<file path="src/rtl/gf2m_digit_feeder.sv">
// gf2m_digit_feeder
//
// Operand sequencer in front of the digit-serial GF(2^m) multiplier. It takes
// one full-width request (a, b, g), pulses the multiplier start, then streams b
// one DIGITAL-bit digit per cycle, most significant digit first. The product is
// captured on the multiplier's done pulse and held until the consumer takes it.
// If done never arrives within TIMEOUT wait cycles, a zero result is flagged
// with res_err.
//
// Ports
//   clk, rst            clock (rising edge), asynchronous active-high reset
//   req_valid/req_ready request handshake; req_a, req_b, req_g operands
//   res_valid/res_ready result handshake; res_data product, res_err timeout
//   mul_start           one-cycle start pulse to the multiplier
//   mul_a, mul_g        latched a and g, driven from issue through wait
//   mul_b               current digit of b (zero outside the feed phase)
//   mul_done            multiplier done pulse (only honoured while waiting)
//   mul_result          multiplier product, valid only while mul_done is high
module gf2m_digit_feeder #(
  parameter int DIGITAL    = 64,
  parameter int DATA_WIDTH = 163,
  parameter int TIMEOUT    = 15
) (
  input  logic                  clk,
  input  logic                  rst,
  input  logic                  req_valid,
  output logic                  req_ready,
  input  logic [DATA_WIDTH-1:0] req_a,
  input  logic [DATA_WIDTH-1:0] req_b,
  input  logic [DATA_WIDTH-1:0] req_g,
  output logic                  res_valid,
  input  logic                  res_ready,
  output logic [DATA_WIDTH-1:0] res_data,
  output logic                  res_err,
  output logic                  mul_start,
  output logic [DATA_WIDTH-1:0] mul_a,
  output logic [DATA_WIDTH-1:0] mul_g,
  output logic [DIGITAL-1:0]    mul_b,
  input  logic                  mul_done,
  input  logic [DATA_WIDTH-1:0] mul_result
);

  localparam int ITER = DATA_WIDTH / DIGITAL + 1;
  localparam int PADW = ITER * DIGITAL;
  localparam int KW   = (ITER > 1) ? $clog2(ITER) : 1;

  typedef enum logic [2:0] {
    S_IDLE,
    S_ISSUE,
    S_FEED,
    S_WAIT,
    S_HOLD
  } state_t;

  state_t                state_reg, state_next;
  logic [DATA_WIDTH-1:0] a_reg, g_reg;
  // b zero-extended to PADW; shifted left once per feed cycle so the current
  // digit is always the top DIGITAL bits.
  logic [PADW-1:0]       b_sh_reg;
  logic [KW-1:0]         k_reg;
  logic [7:0]            tcnt_reg;
  logic [DATA_WIDTH-1:0] res_data_reg;
  logic                  res_err_reg;

  logic last_digit;
  logic timeout_hit;

  assign last_digit  = (k_reg == KW'(ITER - 1));
  // The counter holds the number of done-less wait cycles already spent; the
  // TIMEOUT-th such cycle ends the wait.
  assign timeout_hit = (tcnt_reg == 8'(TIMEOUT - 1));

  // State register
  always_ff @(posedge clk or posedge rst) begin
    if (rst) begin
      state_reg <= S_IDLE;
    end else begin
      state_reg <= state_next;
    end
  end

  // Next-state logic
  always_comb begin
    state_next = state_reg;
    unique case (state_reg)
      S_IDLE:  if (req_valid) state_next = S_ISSUE;
      S_ISSUE: state_next = S_FEED;
      S_FEED:  if (last_digit) state_next = S_WAIT;
      S_WAIT:  if (mul_done || timeout_hit) state_next = S_HOLD;
      S_HOLD:  if (res_ready) state_next = S_IDLE;
      default: state_next = S_IDLE;
    endcase
  end

  // Output decode
  always_comb begin
    req_ready = 1'b0;
    res_valid = 1'b0;
    mul_start = 1'b0;
    mul_b     = '0;
    mul_a     = '0;
    mul_g     = '0;
    unique case (state_reg)
      S_IDLE:  req_ready = 1'b1;
      S_ISSUE: begin
        mul_start = 1'b1;
        mul_a     = a_reg;
        mul_g     = g_reg;
      end
      S_FEED: begin
        mul_b = b_sh_reg[PADW-1 -: DIGITAL];
        mul_a = a_reg;
        mul_g = g_reg;
      end
      S_WAIT: begin
        mul_a = a_reg;
        mul_g = g_reg;
      end
      S_HOLD:  res_valid = 1'b1;
      default: ;
    endcase
  end

  assign res_data = res_data_reg;
  assign res_err  = res_err_reg;

  // Operand latch, digit shifter, timeout counter and result capture
  always_ff @(posedge clk or posedge rst) begin
    if (rst) begin
      a_reg        <= '0;
      g_reg        <= '0;
      b_sh_reg     <= '0;
      k_reg        <= '0;
      tcnt_reg     <= '0;
      res_data_reg <= '0;
      res_err_reg  <= 1'b0;
    end else begin
      unique case (state_reg)
        S_IDLE: begin
          if (req_valid) begin
            a_reg    <= req_a;
            g_reg    <= req_g;
            b_sh_reg <= PADW'(req_b);
            k_reg    <= '0;
            tcnt_reg <= '0;
          end
        end
        S_FEED: begin
          b_sh_reg <= b_sh_reg << DIGITAL;
          k_reg    <= k_reg + KW'(1);
        end
        S_WAIT: begin
          // mul_result is only valid during the done cycle, so capture here.
          if (mul_done) begin
            res_data_reg <= mul_result;
            res_err_reg  <= 1'b0;
          end else begin
            tcnt_reg <= tcnt_reg + 8'd1;
            if (timeout_hit) begin
              res_data_reg <= '0;
              res_err_reg  <= 1'b1;
            end
          end
        end
        default: ;
      endcase
    end
  end

endmodule

</file>
<file path="config.mk">
export PLATFORM = asap7
export DESIGN_NAME = gf2m_digit_feeder
export DESIGN_NICKNAME = d
export VERILOG_FILES = /design/src/rtl/gf2m_digit_feeder.sv
export SDC_FILE = /design/constraint.sdc
export NUM_CORES = 2
export LEC_CHECK = 0
export ABC_AREA = 0
export BUFFER_PORTS_ARGS = -buffer_cell BUFx2_ASAP7_75t_R
export CAP_MARGIN = 40
export CORE_AREA = 0.8 0.8 41.2 41.4
export CORNER = WC
export DETAILED_ROUTE_END_ITERATION = 8
export DIE_AREA = 0 0 42 42.2
export GPL_ROUTABILITY_DRIVEN = 0
export PLACE_DENSITY_LB_ADDON = 0.25
export SLEW_MARGIN = 20
export SYNTH_ARGS = -nofsm -noshare
export SYNTH_HDL_FRONTEND = slang
export SYNTH_SLANG_ARGS = --single-unit
</file>
<file path="constraint.sdc">
# times in ps, capacitances in fF
create_clock -name clk -period 5060 [get_ports clk]
set_input_delay 1518 -clock clk [delete_from_list [all_inputs] [get_ports clk]]
set_output_delay 1518 -clock clk [all_outputs]
set_load 2 [all_outputs]
</file>
==> results.cfg <==
[logic_synthesis]
synth_xor_area_share_pct = 0.0338
synthSimpleGateAreaFrac_pct = 16.4
syn_area_per_cell_um2 = 0.157
syn_inst = 3024
ys_top_cells_by_area = DFFASRHQNx1, NOR2x1, OA21x2, NAND2x1, BUFx2
yosysWarnings = 1
synth_adder_area_share_pct = 0
synth_largest_area_cell = DFFASRHQNx1
synth_comb_area_leader = compound AO/OA/AOI/OAI gates
synth_compound_area_share_pct = 17.8
synth_top_cell_area_share_pct = 55.5
ys_ff_latch = 695
ys_seq_area_share_pct = 55.5
synth.distinct_cells = 34
syn_area_um2 = 475

[worst_setup_path]
worstSetupPathType = reg2out
startpoint_type = register
reg2reg_depth = 6
crit_fanout = 61
critPathArrivalTime_ps = 1049
cp-end-kind = primary output
required_ps = 3542

[cts]
clk_latency_ps = 146
cts_buffer_depth = 3
path_clk_slew_ps = 23
ctsHoldBuffers = 0
cts_sinks = 695
cts_setup_buffers = 0
cts_root_buf = BUFx8
h-tree-depth = 2
cts_buffers = 44
cts_tree = done
cts_resized = 0

[cells_and_area]
final_common_cell = BUFx2
layout-drive-gt1-share_pct = 37.8
stdcell_area_um2 = 598
layout_common_cells = BUFx2, DFFASRHQNx1, TIEHIx1
antenna_cells = 0
largest_reg_flops = 192
fin_util_pct = 36.6
areaGrowthSynthToFinish_pct = 25.9
nNetsFinal = 5306

[power_and_ir_drop]
power_density_nw_per_um2 = 1230
peakVddDrop_mv = 0.344
p_leak_nw = 5430
p_total_mw = 0.735

[placement]
io_buffers = 1213
place_area_um2 = 573
hpwlAfterDp_um = 11800

[global_route]
grt_max_degree = 120
grt_pass1_wl_um = 21600
overflow = 0
grt_pass1_vias = 31578
grtUsageTotal_pct = 10.1

[die]
start_util_pct = 29.1
die-area_um2 = 1770
rows = 150
pin_count = 1214
core_area_um2 = 1630
die_x_um = 42
die_y_um = 42.2

[min_path]
hold_path_class = reg2reg
holdPathStages = 1

[sta]
hold_slack_ps = 74.3
finalClockSkew_ps = 14.2
min_period_ps = 2567
slew_headroom_pct = 23.3
tightest_slew_ps = 245
min_period_over_period_pct = 50.7
setup_viol = 0
final_hold_viol_count = 0
timing.fmax_mhz = 390
tns_ps = 0
rsz0062_at_grt = no
finalMaxSlewViolations = 0

[detailed_routing]
dr.first_iter.drc_count = 1130
antenna_left = 0
vias = 35561
first_pass_iters = 6
drc = 0
totalWireLength_um = 15500
vias_per_cell = 7.03
post_drt_wl_per_cell_um = 3.06

[run_status]
status = finished clean

[job]
maxCapViolCount = 0
cell usage after synthesis:
cell and n:
OA31x2 1, OR4x1 2, BUFx12f 32, NAND3x1 1
DFFASRHQNx1 695, AND2x2 4, AND4x1 3, NAND2x2 1
BUFx3 83, OA21x2 393, AND3x1 7, AO21x1 70
AND3x2 1, BUFx10 1, NOR2x1 493, AOI211x1 1
AO21x2 1, AO221x1 99, XNOR2x2 1, AND5x1 1
OR3x1 36, NOR3x1 1, AO32x1 163, BUFx4f 6
BUFx2 279, OA211x2 1, AND4x2 1, AOI21x1 3
INVx2 1, NAND2x1 334, OR5x1 1, INVx1 275
TIEHIx1 1, OAI21x1 32
cells by family after synthesis:
group | count (synthesis)
AO/OA/AOI/OAI | 764
XOR/XNOR | 1
buffers and inverters | 677
flip-flops | 695
other | 1
AND/OR/NAND/NOR | 886
worst max-delay path, stage by stage (launching register included):
cell         delay (ps)
DFFASRHQNx1         138
NAND2x1              54
NAND2x2             104
BUFx5               138
BUFx5               140
BUFx5               140
NOR2x1               46
BUFx2                45
area by class of cell:
cell class                      count  area, um2
Fill cell                        8082       1040
Sequential cell                   695        263
Multi-Input combinational cell   1651        162
Timing Repair Buffer             1286        101
Tie cell                          695       30.4
Clock buffer                       60       16.0
Inverter                          276       12.1
Tap cell                          376       11.0
Clock inverter                     19       1.63
per-layer routing:
metal	part of all wire, %	GRT usage (%)	vias up	wire [um]
M7	0.0065	0	-	1
M6	0.0065	0	2	1
M5	9.4	5.67	10	1450
M4	15	6.28	791	2300
M3	42	17.6	2762	6520
M2	34	21.0	19661	5220
M1	-	-	12335	-
where the power goes:
part           internal, mW  leakage [nW]  switching [mW]
combinational         0.173          3340           0.194
clock                0.0533           369          0.0477
sequential            0.217          1720          0.0445
metrics by stage:
step / setup WS [ps] / instances
after global routing: 2443 / 5058
after CTS: 2508 / 5034
after global placement: 2686 / 4953
after detailed placement: 2677 / 4955
final: 2493 / 5058
after floorplan: 116 / 3718
worst paths after layout:
path / to / slack (ps) / start
worst max-delay path: mul_g[25] / 2493 / state_reg[1]$_DFFE_PP0P_
worst min-delay path: b_sh_reg[177]$_DFFE_PP0P_ / 74 / b_sh_reg[113]$_DFFE_PP0P_
worst max register to register: g_reg[15]$_DFFE_PP0P_ / 4177 / state_reg[2]$_DFFE_PP0P_
worst min register to register: b_sh_reg[177]$_DFFE_PP0P_ / 74 / b_sh_reg[113]$_DFFE_PP0P_
max in group asynchronous: res_data[124]$_DFFE_PP0P_ / 2907 / rst
min in group asynchronous: g_reg[122]$_DFFE_PP0P_ / 1412 / rst
Power figures use the tool's default switching activity.
